<file path="config.mk">
export PLATFORM = ihp-sg13g2
export DESIGN_NAME = spi_master_arb_flat
export DESIGN_NICKNAME = d
export VERILOG_FILES = /design/src/rtl/spi_master_arb_if.sv /design/src/rtl/spi_master_arb.sv /design/src/flat_wrapper.sv
export SDC_FILE = /design/constraint.sdc
export NUM_CORES = 1
export LEC_CHECK = 0
export ABC_AREA = 1
export BUFFER_PORTS_ARGS = -buffer_cell sg13g2_buf_4
export CAP_MARGIN = 40
export CELL_PAD_IN_SITES_DETAIL_PLACEMENT = 1
export CELL_PAD_IN_SITES_GLOBAL_PLACEMENT = 2
export CORE_AREA = 22 22 180 152
export CTS_BUF_LIST = sg13g2_buf_8
export CTS_CLUSTER_DIAMETER = 50
export DETAILED_ROUTE_END_ITERATION = 8
export DIE_AREA = 0 0 202 174
export MAX_ROUTING_LAYER = Metal4
export PLACE_DENSITY = 0.83
export SLEW_MARGIN = 20
export SYNTH_ARGS = -nofsm -noshare
export SYNTH_HDL_FRONTEND = slang
export SYNTH_SLANG_ARGS = --single-unit
</file>
<file path="constraint.sdc">
create_clock -name clk -period 1.1 [get_ports clk]
set_clock_uncertainty 0.15 [all_clocks]
set_input_delay 0.055 -clock clk [delete_from_list [all_inputs] [get_ports clk]]
set_output_delay 0.055 -clock clk [all_outputs]
set_load 0.01 [all_outputs]
</file>
<file path="src/rtl/spi_master_arb_if.sv">
// spi_master_arb_if
// Bundles the requester handshake and the SPI pin signals of spi_master_arb.
//   req/wdata0/wdata1 : requester frame requests and their write words
//   gnt/done          : one-hot grant and end-of-frame pulses
//   rdata/busy        : last captured read word, frame-in-progress flag
//   sclk/ssn/mosi     : SPI pins driven by the master
//   miso              : SPI data in (already synchronised)
// Modports: slave = the arbiter/master block, master = requester/board side.
interface spi_master_arb_if #(
   parameter int DATA_W = 16
);
   logic [1:0]        req;
   logic [DATA_W-1:0] wdata0;
   logic [DATA_W-1:0] wdata1;
   logic [1:0]        gnt;
   logic [1:0]        done;
   logic [DATA_W-1:0] rdata;
   logic              busy;
   logic              sclk;
   logic              ssn;
   logic              mosi;
   logic              miso;

   modport slave (
      input  req, wdata0, wdata1, miso,
      output gnt, done, rdata, busy, sclk, ssn, mosi
   );

   modport master (
      output req, wdata0, wdata1, miso,
      input  gnt, done, rdata, busy, sclk, ssn, mosi
   );
endinterface

</file>
<file path="src/rtl/spi_master_arb.sv">
// spi_master_arb
// SPI mode-0 master with a two-requester arbiter. One frame of DATA_W bits is
// shifted MSB-first on mosi while miso is captured into rdata.
// Ports:
//   clk   : system clock
//   reset : synchronous active-high reset (aborts any frame in flight)
//   bus   : spi_master_arb_if.slave (req, wdata0/1, gnt, done, rdata, busy,
//           sclk, ssn, mosi, miso)
// Configuration macro SPI_ARB_RR_EN: defined = round-robin arbitration,
// undefined = fixed priority with requester 0 first.
module spi_master_arb #(
   parameter int DATA_W  = 16,
   parameter int CLK_DIV = 10,
   parameter int GAP_CYC = 2
) (
   input  logic           clk,
   input  logic           reset,
   spi_master_arb_if.slave bus
);
   localparam int HALF  = CLK_DIV / 2;
   localparam int DIV_W = $clog2(CLK_DIV);
   localparam int GAP_W = $clog2(GAP_CYC + 1);

   localparam logic [1:0] IDLE  = 2'd0;
   localparam logic [1:0] SETUP = 2'd1;
   localparam logic [1:0] SHIFT = 2'd2;
   localparam logic [1:0] GAP   = 2'd3;

   if (CLK_DIV < 4 || (CLK_DIV % 2) != 0) begin : g_bad_div
      $error("spi_master_arb: CLK_DIV must be even and >= 4");
   end
   if (GAP_CYC < 1) begin : g_bad_gap
      $error("spi_master_arb: GAP_CYC must be >= 1");
   end

   logic [1:0]        state_r;
   logic [DIV_W-1:0]  div_r;
   logic [4:0]        bit_r;
   logic [GAP_W-1:0]  gap_r;
   logic              phase_r;   // 1 = sclk high phase of the current bit
   logic [DATA_W-1:0] shift_r;
   logic [DATA_W-1:0] rshift_r;
   logic              winner_r;
   logic [1:0]        gnt_r;
   logic [1:0]        done_r;
   logic [DATA_W-1:0] rdata_r;
   logic              busy_r;
   logic              sclk_r;
   logic              ssn_r;
   logic              mosi_r;
`ifdef SPI_ARB_RR_EN
   logic              last_r;    // requester granted most recently
`endif

   logic              win_s;
   logic [DATA_W-1:0] win_data_s;
   logic              div_last_s;

   // Arbitration: pick the winning requester from the current req bits
   always_comb begin
      win_s = 1'b0;
      if (bus.req == 2'b11) begin
`ifdef SPI_ARB_RR_EN
         win_s = ~last_r;
`else
         win_s = 1'b0;
`endif
      end else if (bus.req == 2'b10) begin
         win_s = 1'b1;
      end else begin
         win_s = 1'b0;
      end
   end

   assign win_data_s = win_s ? bus.wdata1 : bus.wdata0;
   assign div_last_s = (div_r == DIV_W'(HALF - 1));

   // Frame sequencer, SPI shifter and registered outputs
   always_ff @(posedge clk) begin
      if (reset) begin
         state_r  <= IDLE;
         div_r    <= '0;
         bit_r    <= 5'd0;
         gap_r    <= '0;
         phase_r  <= 1'b0;
         shift_r  <= '0;
         rshift_r <= '0;
         winner_r <= 1'b0;
         gnt_r    <= 2'b00;
         done_r   <= 2'b00;
         rdata_r  <= '0;
         busy_r   <= 1'b0;
         sclk_r   <= 1'b0;
         ssn_r    <= 1'b1;
         mosi_r   <= 1'b0;
`ifdef SPI_ARB_RR_EN
         // "last granted = 1" makes requester 0 preferred after reset
         last_r   <= 1'b1;
`endif
      end else begin
         gnt_r  <= 2'b00;
         done_r <= 2'b00;
         case (state_r)
            IDLE: begin
               if (bus.req != 2'b00) begin
                  state_r  <= SETUP;
                  shift_r  <= win_data_s;
                  rshift_r <= '0;
                  mosi_r   <= win_data_s[DATA_W-1];
                  winner_r <= win_s;
                  gnt_r    <= win_s ? 2'b10 : 2'b01;
                  busy_r   <= 1'b1;
                  ssn_r    <= 1'b0;
                  sclk_r   <= 1'b0;
                  div_r    <= '0;
`ifdef SPI_ARB_RR_EN
                  last_r   <= win_s;
`endif
               end
            end
            SETUP: begin
               if (div_last_s) begin
                  state_r <= SHIFT;
                  div_r   <= '0;
                  bit_r   <= 5'd0;
                  phase_r <= 1'b1;
                  sclk_r  <= 1'b1;
               end else begin
                  div_r <= div_r + DIV_W'(1);
               end
            end
            SHIFT: begin
               if (!div_last_s) begin
                  div_r <= div_r + DIV_W'(1);
               end else begin
                  div_r <= '0;
                  if (phase_r) begin
                     // End of high phase: sample miso, then falling edge
                     // advances mosi to the next bit (zero after the last).
                     rshift_r <= {rshift_r[DATA_W-2:0], bus.miso};
                     shift_r  <= {shift_r[DATA_W-2:0], 1'b0};
                     mosi_r   <= shift_r[DATA_W-2];
                     sclk_r   <= 1'b0;
                     phase_r  <= 1'b0;
                  end else if (bit_r == 5'(DATA_W - 1)) begin
                     state_r <= GAP;
                     gap_r   <= '0;
                     ssn_r   <= 1'b1;
                     mosi_r  <= 1'b0;
                     done_r  <= winner_r ? 2'b10 : 2'b01;
                     rdata_r <= rshift_r;
                  end else begin
                     bit_r   <= bit_r + 5'd1;
                     sclk_r  <= 1'b1;
                     phase_r <= 1'b1;
                  end
               end
            end
            GAP: begin
               if (gap_r == GAP_W'(GAP_CYC - 1)) begin
                  state_r <= IDLE;
                  busy_r  <= 1'b0;
               end else begin
                  gap_r <= gap_r + GAP_W'(1);
               end
            end
            default: begin
               state_r <= IDLE;
               busy_r  <= 1'b0;
               sclk_r  <= 1'b0;
               ssn_r   <= 1'b1;
               mosi_r  <= 1'b0;
            end
         endcase
      end
   end

   assign bus.gnt   = gnt_r;
   assign bus.done  = done_r;
   assign bus.rdata = rdata_r;
   assign bus.busy  = busy_r;
   assign bus.sclk  = sclk_r;
   assign bus.ssn   = ssn_r;
   assign bus.mosi  = mosi_r;
endmodule

</file>
<file path="src/flat_wrapper.sv">
// flat-port wrapper written by rule: the top's interface ports become plain ports
module spi_master_arb_flat 
#(
   parameter int DATA_W  = 16,
   parameter int CLK_DIV = 10,
   parameter int GAP_CYC = 2
)
  (clk, reset, bus_req, bus_wdata0, bus_wdata1, bus_miso, bus_gnt, bus_done, bus_rdata, bus_busy, bus_sclk, bus_ssn, bus_mosi);
  spi_master_arb_if #(.DATA_W(DATA_W)) bus_i ();
  input  logic clk;
  input  logic reset;
  input wire logic [$bits(bus_i.req)-1:0] bus_req;
  input wire logic [$bits(bus_i.wdata0)-1:0] bus_wdata0;
  input wire logic [$bits(bus_i.wdata1)-1:0] bus_wdata1;
  input wire logic [$bits(bus_i.miso)-1:0] bus_miso;
  output wire logic [$bits(bus_i.gnt)-1:0] bus_gnt;
  output wire logic [$bits(bus_i.done)-1:0] bus_done;
  output wire logic [$bits(bus_i.rdata)-1:0] bus_rdata;
  output wire logic [$bits(bus_i.busy)-1:0] bus_busy;
  output wire logic [$bits(bus_i.sclk)-1:0] bus_sclk;
  output wire logic [$bits(bus_i.ssn)-1:0] bus_ssn;
  output wire logic [$bits(bus_i.mosi)-1:0] bus_mosi;
  assign bus_i.req = bus_req;
  assign bus_i.wdata0 = bus_wdata0;
  assign bus_i.wdata1 = bus_wdata1;
  assign bus_i.miso = bus_miso;
  assign bus_gnt = bus_i.gnt;
  assign bus_done = bus_i.done;
  assign bus_rdata = bus_i.rdata;
  assign bus_busy = bus_i.busy;
  assign bus_sclk = bus_i.sclk;
  assign bus_ssn = bus_i.ssn;
  assign bus_mosi = bus_i.mosi;
  spi_master_arb #(.DATA_W(DATA_W), .CLK_DIV(CLK_DIV), .GAP_CYC(GAP_CYC)) u_core (.clk(clk), .reset(reset), .bus(bus_i));
endmodule
</file>
; ---- Word-level counts from Yosys, hierarchy flattened
; Cells that the tools add are included.
[totals]
input_bits = 37
word_cells = 121
register_bits = 70
[classes]
reduce_logical = 23
mux = 55
addsub = 3
bitwise = 6
n_eq_ne = 19
[op_table]
columns = operator, count
row1 = 2-to-1 mux 16 bit, 4
row2 = 2-to-1 mux 15 bit, 3
row3 = case mux 16 bit (2 select lines), 1
row4 = case mux 15 bit (2 select lines), 1
row5 = 2-to-1 mux 2 bit, 12
row6 = 2-to-1 mux 5 bit, 4
row7 = AND reduction 5 bit, 4
row8 = 2-to-1 mux 1 bit, 19
row9 = != test 2 x 1 -> 1 bit (second input constant), 6
row10 = AND reduction 4 bit, 3
row11 = nonzero test 2 bit, 6
row12 = case mux 5 bit (2 select lines), 1
row13 = equality test 2 bit (second input constant), 4
row14 = 2-to-1 mux 4 bit, 2
row15 = case mux 1 bit (2 select lines), 4
row16 = case mux 2 bit (4 select lines), 1
row17 = case mux 4 bit (2 select lines), 1
row18 = != test 2 bit (second input constant), 3
row19 = NOT 1 bit, 6
row20 = AND reduction 3 bit, 2
row21 = AND reduction 6 bit, 1
row22 = adder 5 x 1 -> 5 bit (second input constant), 1
row23 = equality test 5 x 4 -> 1 bit (second input constant), 1
row24 = OR reduction 5 bit, 1
row25 = 13 further kinds, 15

; ---- Logic depth before layout (Yosys ltp)
; Gate-level depths: netlist of run 1.
[logic_depth]
word_depth = 6
depth_mapped = 10
ltp_nobuf = 9

; ---- Worst setup path after synthesis of run 1
; OpenSTA, ideal clock, no wires.
[synth_path]
path_kind = reg-to-reg
startpoint = register u_core.div_r[0]
endpoint = register u_core.rshift_r[0]
setup_slack_ns = -0.069
arrival_time_ns = 0.889
path_stages_with_launch = 11
required_time_ns = 0.820
cell_sequence = dfrbpq_1 nor2_2 nand3_1 buf_4 nor2_2 nor2_2 nor2_2 inv_4 buf_8 nand2_2 a21oi_2
[synth_between]
elab_chain_cells = 3
[synth_lines]
columns = element, line_no
row1 = start: declaration, spi_master_arb.sv:37  ; logic [DIV_W-1:0] div_r;
row2 = start signal: assignment, spi_master_arb.sv:129  ; div_r <= div_r + DIV_W'(1);
row3 = start signal: assignment, spi_master_arb.sv:134  ; div_r <= div_r + DIV_W'(1);
row4 = equality test 4 x 3 -> 1 bit, spi_master_arb.sv:76  ; assign div_last_s = (div_r == DIV_W'(HALF - 1));
row5 = != test 2 x 1 -> 1 bit (no source line), -
row6 = AND reduction 4 bit (no source line), -
row7 = end signal: assignment, spi_master_arb.sv:140  ; rshift_r <= {rshift_r[DATA_W-2:0], bus.miso};
row8 = end: declaration, spi_master_arb.sv:42  ; logic [DATA_W-1:0] rshift_r;
; Every way passes these cells.
; A chain may end at the register's enable or synchronous reset.

; ---- Final worst setup path of run 1
[layout_path]
startpoint = register u_core.div_r[1]
endpoint = register u_core.shift_r[7]
[layout_between]
elab_chain_cells = 3
[layout_lines]
columns = element, line_no
row1 = equality test 4 x 3 -> 1 bit, spi_master_arb.sv:76
row2 = != test 2 x 1 -> 1 bit (no source line), -
row3 = AND reduction 4 bit (no source line), -
row4 = end signal: assignment, spi_master_arb.sv:107  ; shift_r <= win_data_s;
row5 = end signal: assignment, spi_master_arb.sv:141  ; shift_r <= {shift_r[DATA_W-2:0], 1'b0};
row6 = end: declaration, spi_master_arb.sv:41  ; logic [DATA_W-1:0] shift_r;
; Every way passes these cells.

==> impl_metrics.yaml, run 1 <==
placed_design:
  gp_congestion: 0.637
  dp_worst_setup_slack_ns: -0.201
  port_buffers: 60
  dpl_cell_area_mm2: 0.00859
  post-dp-hpwl_um: 11300
timing:
  drv_fanout: 1
  drv_slew: 0
  worstMarginPinSlew_ns: 0.233
  max_freq_ghz: 0.770
  timing.final.crit_share_pct: 118
  post-route-min-period_ns: 1.30
  rsz0062_at_grt: "true"
  setup_violations: 63
  relSlewSlack_pct: 90.7
  timing.hold.ws_ns: 0.0217
  setup_ws_ns: -0.199
  finalHoldViolCount: 0
  tns_ns: -9.35
status:
  violations: "max-fanout violations, negative setup slack"
  outcome: "finished, violations left"
run:
  cap_violations: 0
routing:
  dr.first_iter.drc_count: 116
  via_count: 3370
  wl_per_cell_um: 22.3
  drc_errors: 0
  wl_metal2_um: 9030
  dr_wl_metal4_um: 67
  drt_first_pass_iters: 4
  vias_per_cell: 4.98
  wl_um: 15100
  ant_nets: 0
  route.metal3.wl_um: 6030
global_route:
  grtUsagemetal3_pct: 8.72
  busiest_layer: "Metal2"
  gr-usage-metal2_pct: 15.9
  grt_usage_pct: 8.27
  antenna_found_initial: 0
  grt_pass1_vias: 3814
  grt_overflow_total: 0
  grt_max_degree: 17
  grt_use_metal4_pct: 0.0503
  grt_pass1_wl_um: 24500
clocking:
  numClockSinks: 70
  clkLatencyLatePin_ns: 0.23
  clk_pin_slew_ns: 0.03
  cts_buffer_depth: 2
  cts-root-buf: "buf_8"
  ctsHtreeMaxLevel: 4
  cts_made_buffers: 17
  cts_tree: "done"
logic_synthesis:
  synthCells: 429
  syn-cell-area_mm2: 0.00664
  synth.avg_cell_area_um2: 15.5
  yosys.cell_types.count: 25
  synth_top_area_share_pct: 51.6
  ys_seq_area_share_pct: 51.6
  ys_seq_elements: 70
  synth_area_leaders: "dfrbpq_1 52%, nand2_1 7.1%, nor2_1 6.7%"
  yosys_warnings: 1
  yosys.area.top_type: "dfrbpq_1"
finish:
  nNetsFinal: 701
  drive_gt1_share_pct: 36.9
  mostFrequentLayoutCells: "70 x tiehi, 65 x buf_4, 64 x dfrbpq_1"
  stdcell_area_mm2: 0.0100
  fill_cells: 1413
  insertedDiodeCount: 0
  final_common_cell: "tiehi"
  syn2layout_area_growth_pct: 50.6
critical_path:
  crit_path_end_kind: "register"
  path_class: "register to register"
  cpLargestDelayFamily: "simple AND/OR/NAND/NOR gates"
  worst-path-buf-inv: 3
  cp_slowest_cell: "dfrbpq_2"
  start_kind: "register"
  slowest_delay_ns: 0.19
  cp.required_ns: 1.05
  cpMostUsedCell: "nor2_2"
  critPathMaxFanout: 8
  crit_chain: "nor2_2 -> nand3_1 -> buf_2 -> nor2_2 -> nor2_2 -> nor2_2 -> buf_8 -> buf_8 -> o21ai_1 -> nor2b_1"
  cp.arrival_ns: 1.25
floorplan:
  fp.dieW_um: 202
  initial_utilization_pct: 32.7
  tapCellCount: 0
  dieArea_mm2: 0.0351
  ioPinCount: 61
  coreArea_mm2: 0.0203
  die_y_um: 174
  rows: 34
power_and_ir_drop:
  p_int_mw: 6.63
  vdd_ir_drop_max_mv: 15.6
  p_leak_nw: 650
  netSwitchingPower_mw: 2.18
  switching_share_pct: 24.8
  seqPwrFrac_pct: 47.0
  p_per_area_mw_per_mm2: 881
  pwr-share-clk_pct: 22.0
  p_total_mw: 8.82
  p_comb_share_pct: 31.0
worst_hold_path:
  min_path_type: "input port to register"
## worst paths after layout
check,startpoint,end,slack (ns),cells after the start
setup / recovery,u_core.div_r[1],u_core.shift_r[7],-0.20,10
hold / removal,bus_wdata1[2],u_core.shift_r[2],0.02,5
setup reg to reg,u_core.div_r[1],u_core.shift_r[7],-0.20,10
hold reg to reg,u_core.gap_r[1],u_core.gap_r[1],0.14,1
## kinds of logic after synthesis
logic type	count (synthesis)	synth area share, %
compound gates	68	10.2
buf+inv	51	7.24
flops	70	51.6
other cells	1	0.109
simple gates	239	30.8
## area by class of cell
| class | instances | area [µm²] | area share [%] |
|---|---|---|---|
| repair buffers | 170 | 2250 | 22.5 |
| tie cells | 70 | 508 | 5.08 |
| clock inverters | 15 | 81.6 | 0.816 |
| multi-input cells | 307 | 3110 | 31.1 |
| clock buffers | 17 | 401 | 4.01 |
| inverters | 28 | 216 | 2.16 |
| flip-flops and latches | 70 | 3440 | 34.4 |
## power groups by stage
stage | clock network [mW] | logic, mW | registers (mW)
after CTS | 1.99 | 2.51 | 4.15
after global placement | 0 | 2.15 | 4.16
after global routing | 2.09 | 3.00 | 4.17
after detailed placement | 0 | 2.20 | 4.18
after floorplan | 0 | 1.36 | 4.14
final | 1.94 | 2.73 | 4.15
## layer usage
layer	share of wire (%)	vias to the layer above
Metal5	0	-
Metal1	-	1874
Metal4	0.44	0
Metal2	60	1474
Metal3	40	22
## state kept, by name, summed over array words and instances, names as in the netlist
register and flops:
u_core.gap_r 2, u_core.rshift_r 16, u_core.bit_r 5, u_core.phase_r 1, u_core.state_r 2, u_core.bus.ssn 1, u_core.shift_r 15, u_core.bus.done 2
u_core.bus.sclk 1, u_core.bus.gnt 2, u_core.bus.mosi 1, u_core.winner_r 1, u_core.bus.rdata 16, u_core.bus.busy 1, u_core.div_r 4
## repair_timing
action,CTS,global route
setup buffers,25,11
pin swaps,24,37
resized for setup,60,61
hold buffers,4,0
hold endpoints to repair,6,0
endpoints found under the setup margin,66,70
## metrics by stage
step | cells | utilization (%)
2_1_floorplan | 498 | -
3_5_place_dp | 616 | 42.3
5_1_grt | 677 | 49.3
6_report | 677 | 49.3
4_1_cts | 672 | 47.7
3_3_place_gp | 616 | 42.3
## synthesized netlist by cell type (all sizes together)
library cell and number:
nand3b 1, nor3 22, dfrbpq 70, nand3 26, o21ai 40, a22oi 2
buf 23, nor2 70, a21oi 25, nand2 79, nor2b 22, nand2b 2
tiehi 1, and3 17, inv 28, a21o 1
## tightest hold or removal path, cell delays in order
cell and delay (ns):
buf_4 0.06, nand2_1 0.03, and3_1 0.11, o21ai_1 0.05
nor2b_1 0.07
(Power assumes the default switching activity.)
==> inputs of run 2 (changes only) <==
- SKIP_LAST_GASP: not set -> 1
==> impl_metrics.yaml, run 2 (synthesis results as in run 1) <==
critical_path:
  crit_path_end_kind: "register"
  ff2ff_path_depth: 11
  start_kind: "register"
  path_class: "register to register"
  cp.required_ns: 1.06
  cp.arrival_ns: 1.27
  critPathMaxFanout: 6
placed_design:
  port_buffers: 60
  gp_congestion: 0.637
  post-dp-hpwl_um: 11300
  dp_worst_setup_slack_ns: -0.201
clocking:
  clkLatencyLatePin_ns: 0.23
  clk_pin_slew_ns: 0.03
  cts_buffer_depth: 2
  ctsHtreeMaxLevel: 4
  numClockSinks: 70
  cts-root-buf: "buf_8"
  cts_tree: "done"
  cts_made_buffers: 17
status:
  violations: "max-fanout violations, negative setup slack"
  outcome: "finished, violations left"
power_and_ir_drop:
  p_leak_nw: 646
  p_total_mw: 9.06
  p_int_mw: 6.81
  seqPwrFrac_pct: 45.8
  pwr-share-clk_pct: 21.3
  p_comb_share_pct: 32.8
  switching_share_pct: 24.8
  netSwitchingPower_mw: 2.24
  vdd_ir_drop_max_mv: 15.7
  p_per_area_mw_per_mm2: 896
routing:
  drt_first_pass_iters: 4
  vias_per_cell: 4.98
  wl_per_cell_um: 22.6
  dr.first_iter.drc_count: 106
  drc_errors: 0
  ant_nets: 0
  wl_um: 15300
  via_count: 3367
timing:
  drv_fanout: 1
  finalHoldViolCount: 0
  relSlewSlack_pct: 90.9
  max_freq_ghz: 0.765
  drv_slew: 0
  timing.final.crit_share_pct: 119
  rsz0062_at_grt: "true"
  worstMarginPinSlew_ns: 0.229
  tns_ns: -9.47
  setup_ws_ns: -0.207
  post-route-min-period_ns: 1.31
  setup_violations: 63
run:
  cap_violations: 0
finish:
  final_common_cell: "tiehi"
  seqCellArea_mm2: 0.00344
  insertedDiodeCount: 0
  multiInputGateArea_mm2: 0.00311
  nNetsFinal: 700
  fill_cells: 1407
  mostFrequentLayoutCells: "70 x tiehi, 65 x buf_4, 64 x dfrbpq_1"
  drive_gt1_share_pct: 37.3
  syn2layout_area_growth_pct: 52.1
  post-route-util_pct: 49.8
floorplan:
  coreArea_mm2: 0.0203
  ioPinCount: 61
  dieArea_mm2: 0.0351
  tapCellCount: 0
  rows: 34
  die_y_um: 174
  fp.dieW_um: 202
  initial_utilization_pct: 32.7
worst_hold_path:
  min_path_type: "input port to register"
  holdPathStages: 5
global_route:
  antenna_found_initial: 0
  grt_max_degree: 17
  grt_usage_pct: 8.26
  grt_overflow_total: 0
  grt_pass1_vias: 3819
  grt_pass1_wl_um: 24500
run 2: cell count changes in the layout (fill, tap and decap cells not counted), sizes merged:
cell and change:
buf -1
run 2: area by class of cell:
cell class | count | share of cell area [%]
Clock buffer | 17 | 3.97
Clock inverter | 15 | 0.808
Inverter | 28 | 2.32
Multi-Input combinational cell | 307 | 30.8
Sequential cell | 70 | 34.0
Tie cell | 70 | 5.03
Timing Repair Buffer | 169 | 23.0
run 2: what timing repair did:
action                     4_1_cts  5_1_grt
setup endpoints to repair       66       70
hold buffers                     4        0
gates resized for setup         50       81
setup buffers                   25       16
hold endpoints to repair         6        0
pin swaps                       24       46
run 2: power by group through the flow:
stage                     sequential (mW)  clock, mW  combinational, mW
after floorplan                      4.14          0               1.36
after CTS                            4.15       1.99               2.51
after detailed placement             4.18          0               2.20
after global placement               4.16          0               2.15
final                                4.15       1.93               2.97
after global routing                 4.18       2.09               3.23
run 2: critical path, cell delays in order (launching register included):
cell      delay (ns)
dfrbpq_2        0.19
nor2_2          0.07
nand3_1         0.09
buf_1           0.10
buf_1           0.07
buf_2           0.09
a21oi_2         0.08
nand2_2         0.11
buf_1           0.10
nor2b_2         0.06
nor2_2          0.04
nor2_2          0.05
run 2: stage by stage:
| step | cells | hold slack (ns) | area [µm²] |
|---|---|---|---|
| 3_3_place_gp | 616 | 0.0533 | 8590 |
| 6_report | 676 | 0.0201 | 10100 |
| 5_1_grt | 676 | 0.0200 | 10100 |
| 4_1_cts | 672 | 0.0134 | 9640 |
| 2_1_floorplan | 498 | 0.0308 | 7200 |
| 3_5_place_dp | 616 | 0.0549 | 8590 |
run 2: final timing paths:
path | from | to | slack (ns)
worst max register to register | u_core.div_r[1] | u_core.bit_r[3] | -0.21
worst max-delay path | u_core.div_r[1] | u_core.bit_r[3] | -0.21
worst min register to register | u_core.gap_r[1] | u_core.gap_r[1] | 0.14
worst min-delay path | bus_wdata1[2] | u_core.shift_r[2] | 0.02
run 2: per-layer routing:
layer | wire length, µm | track usage (%) | vias to the layer above
Metal1 | - | - | 1873
Metal2 | 9130 | 15.8 | 1474
Metal3 | 6070 | 8.76 | 20
Metal4 | 64 | 0.0503 | 0
Metal5 | 0 | - | -
==> inputs of run 3 (changes only) <==
- CTS_CLUSTER_DIAMETER: 50 -> 80
- HOLD_SLACK_MARGIN: not set -> 0.1
- SKIP_CTS_REPAIR_TIMING: not set -> 1
==> impl_metrics.yaml, run 3 (synthesis results as in run 1) <==
finish:
  insertedDiodeCount: 0
  fill_cells: 1407
  seqCellArea_mm2: 0.00344
  multiInputGateArea_mm2: 0.00304
  stdcell_area_mm2: 0.0103
  final_cells: 699
  syn2layout_area_growth_pct: 55.7
  nNetsFinal: 723
  drive_gt1_share_pct: 33.6
  mostFrequentLayoutCells: "70 x tiehi, 66 x buf_4, 64 x dfrbpq_1"
  final_common_cell: "tiehi"
floorplan:
  fp.dieW_um: 202
  tapCellCount: 0
  rows: 34
  die_y_um: 174
  coreArea_mm2: 0.0203
  ioPinCount: 61
  dieArea_mm2: 0.0351
  initial_utilization_pct: 32.7
clocking:
  cts_buffer_depth: 2
  cts_made_buffers: 17
  cts_tree: "done"
  ctsHtreeMaxLevel: 4
  clk_pin_slew_ns: 0.03
  clkLatencyLatePin_ns: 0.23
  cts-root-buf: "buf_8"
  numClockSinks: 70
timing:
  post-route-min-period_ns: 1.25
  timing.final.crit_share_pct: 114
  relSlewSlack_pct: 90.7
  setup_ws_ns: -0.154
  max_freq_ghz: 0.797
  rsz0062_at_grt: "true"
  setup_violations: 65
  worstMarginPinSlew_ns: 0.234
  drv_fanout: 1
  drv_slew: 0
  finalHoldViolCount: 0
critical_path:
  cp.arrival_ns: 1.22
  crit_path_end_kind: "register"
  r2r-start: "u_core.div_r[1]"
  critPathMaxFanout: 8
  path_class: "register to register"
  cp.required_ns: 1.06
  setup.worst_path.start: "u_core.div_r[1]"
  start_kind: "register"
power_and_ir_drop:
  vdd_ir_drop_max_mv: 10.9
  p_leak_nw: 632
  p_per_area_mw_per_mm2: 858
worst_hold_path:
  min_path_type: "input port to register"
  min_from: "bus_req[1]"
status:
  violations: "max-fanout violations, negative setup slack"
  outcome: "finished, violations left"
routing:
  wl_per_cell_um: 22.5
  dr_wl_metal4_um: 64
  route.metal3.wl_um: 6130
  ant_nets: 0
  wl_metal2_um: 9500
  drc_errors: 0
  vias_per_cell: 4.95
  wl_um: 15700
  dr.first_iter.drc_count: 137
  drt_first_pass_iters: 4
  via_count: 3458
placed_design:
  dpl_cell_area_mm2: 0.00859
  dp_cells: 616
  port_buffers: 60
  post-dp-hpwl_um: 11300
  gp_congestion: 0.637
run:
  cap_violations: 0
global_route:
  grt_pass1_vias: 3679
  grt_max_degree: 17
  grt_usage_pct: 7.77
  grt_pass1_wl_um: 22900
  grt_overflow_total: 0
  antenna_found_initial: 0
==> run 3: changes by cell type in the layout (fill, tap and decap cells not counted), moves of 2 or more <==
cell           before  now
nor2_1             33   44
buf_16              8    4
buf_8              33   36
dlygate4sd3_1       4   33
buf_2              15   13
buf_1              61   57
nor2_2             37   26
nor3_2             18   16
nor3_1              4    6
a21oi_2            21   19
a21oi_1             4    6
==> run 3: final cells by class <==
class / instances / area share, %
multi-input combinational: 307 / 29.4
timing repair buffer: 192 / 25.7
sequential: 70 / 33.3
tie: 70 / 4.91
inverter: 28 / 2.05
clock buffer: 17 / 3.88
clock inverter: 15 / 0.789
==> run 3: path summary, 6_finish.rpt <==
| kind | to | slack [ns] | cells past startpoint |
|---|---|---|---|
| max | u_core.shift_r[13] | -0.15 | 10 |
| min reg2reg | u_core.bus.done[0] | 0.15 | 1 |
| max reg2reg | u_core.shift_r[13] | -0.15 | 10 |
| min | u_core.bus.busy | 0.07 | 6 |
==> run 3: where the power goes <==
group	total [mW]	switching [mW]	internal, mW
sequential	4.15	0.155	3.99
combinational	2.79	1.28	1.51
clock	1.94	0.773	1.16
==> run 3: stage by stage <==
step | setup slack, ns | hold WS (ns) | power, mW | utilization, % | TNS, ns
2_1_floorplan | -0.0684 | 0.0308 | 5.50 | - | -1.47
3_3_place_gp | -0.146 | 0.0533 | 6.31 | 42.3 | -5.48
3_5_place_dp | -0.201 | 0.0549 | 6.38 | 42.3 | -7.76
4_1_cts | -0.213 | -0.189 | 8.35 | 44.7 | -8.73
5_1_grt | -0.249 | 0.105 | 9.32 | 51.0 | -11.74
6_report | -0.154 | 0.0691 | 8.88 | 51.0 | -6.86
==> run 3: routing by layer <==
layer   global-route usage, %  share of wire (%)
Metal2                   14.5                 61
Metal3                   8.52                 39
Metal4                      0               0.41
Metal5                      -                  0
==> run 3: worst max-delay path, stage by stage (launching register included) <==
cell and delay, ns:
dfrbpq_2 0.19, nor2_2 0.07, nand3_1 0.09, buf_4 0.10
nor2_2 0.06, nor2_2 0.05, nor2_2 0.08, buf_8 0.11
buf_1 0.09, o21ai_1 0.07, nor2b_1 0.09
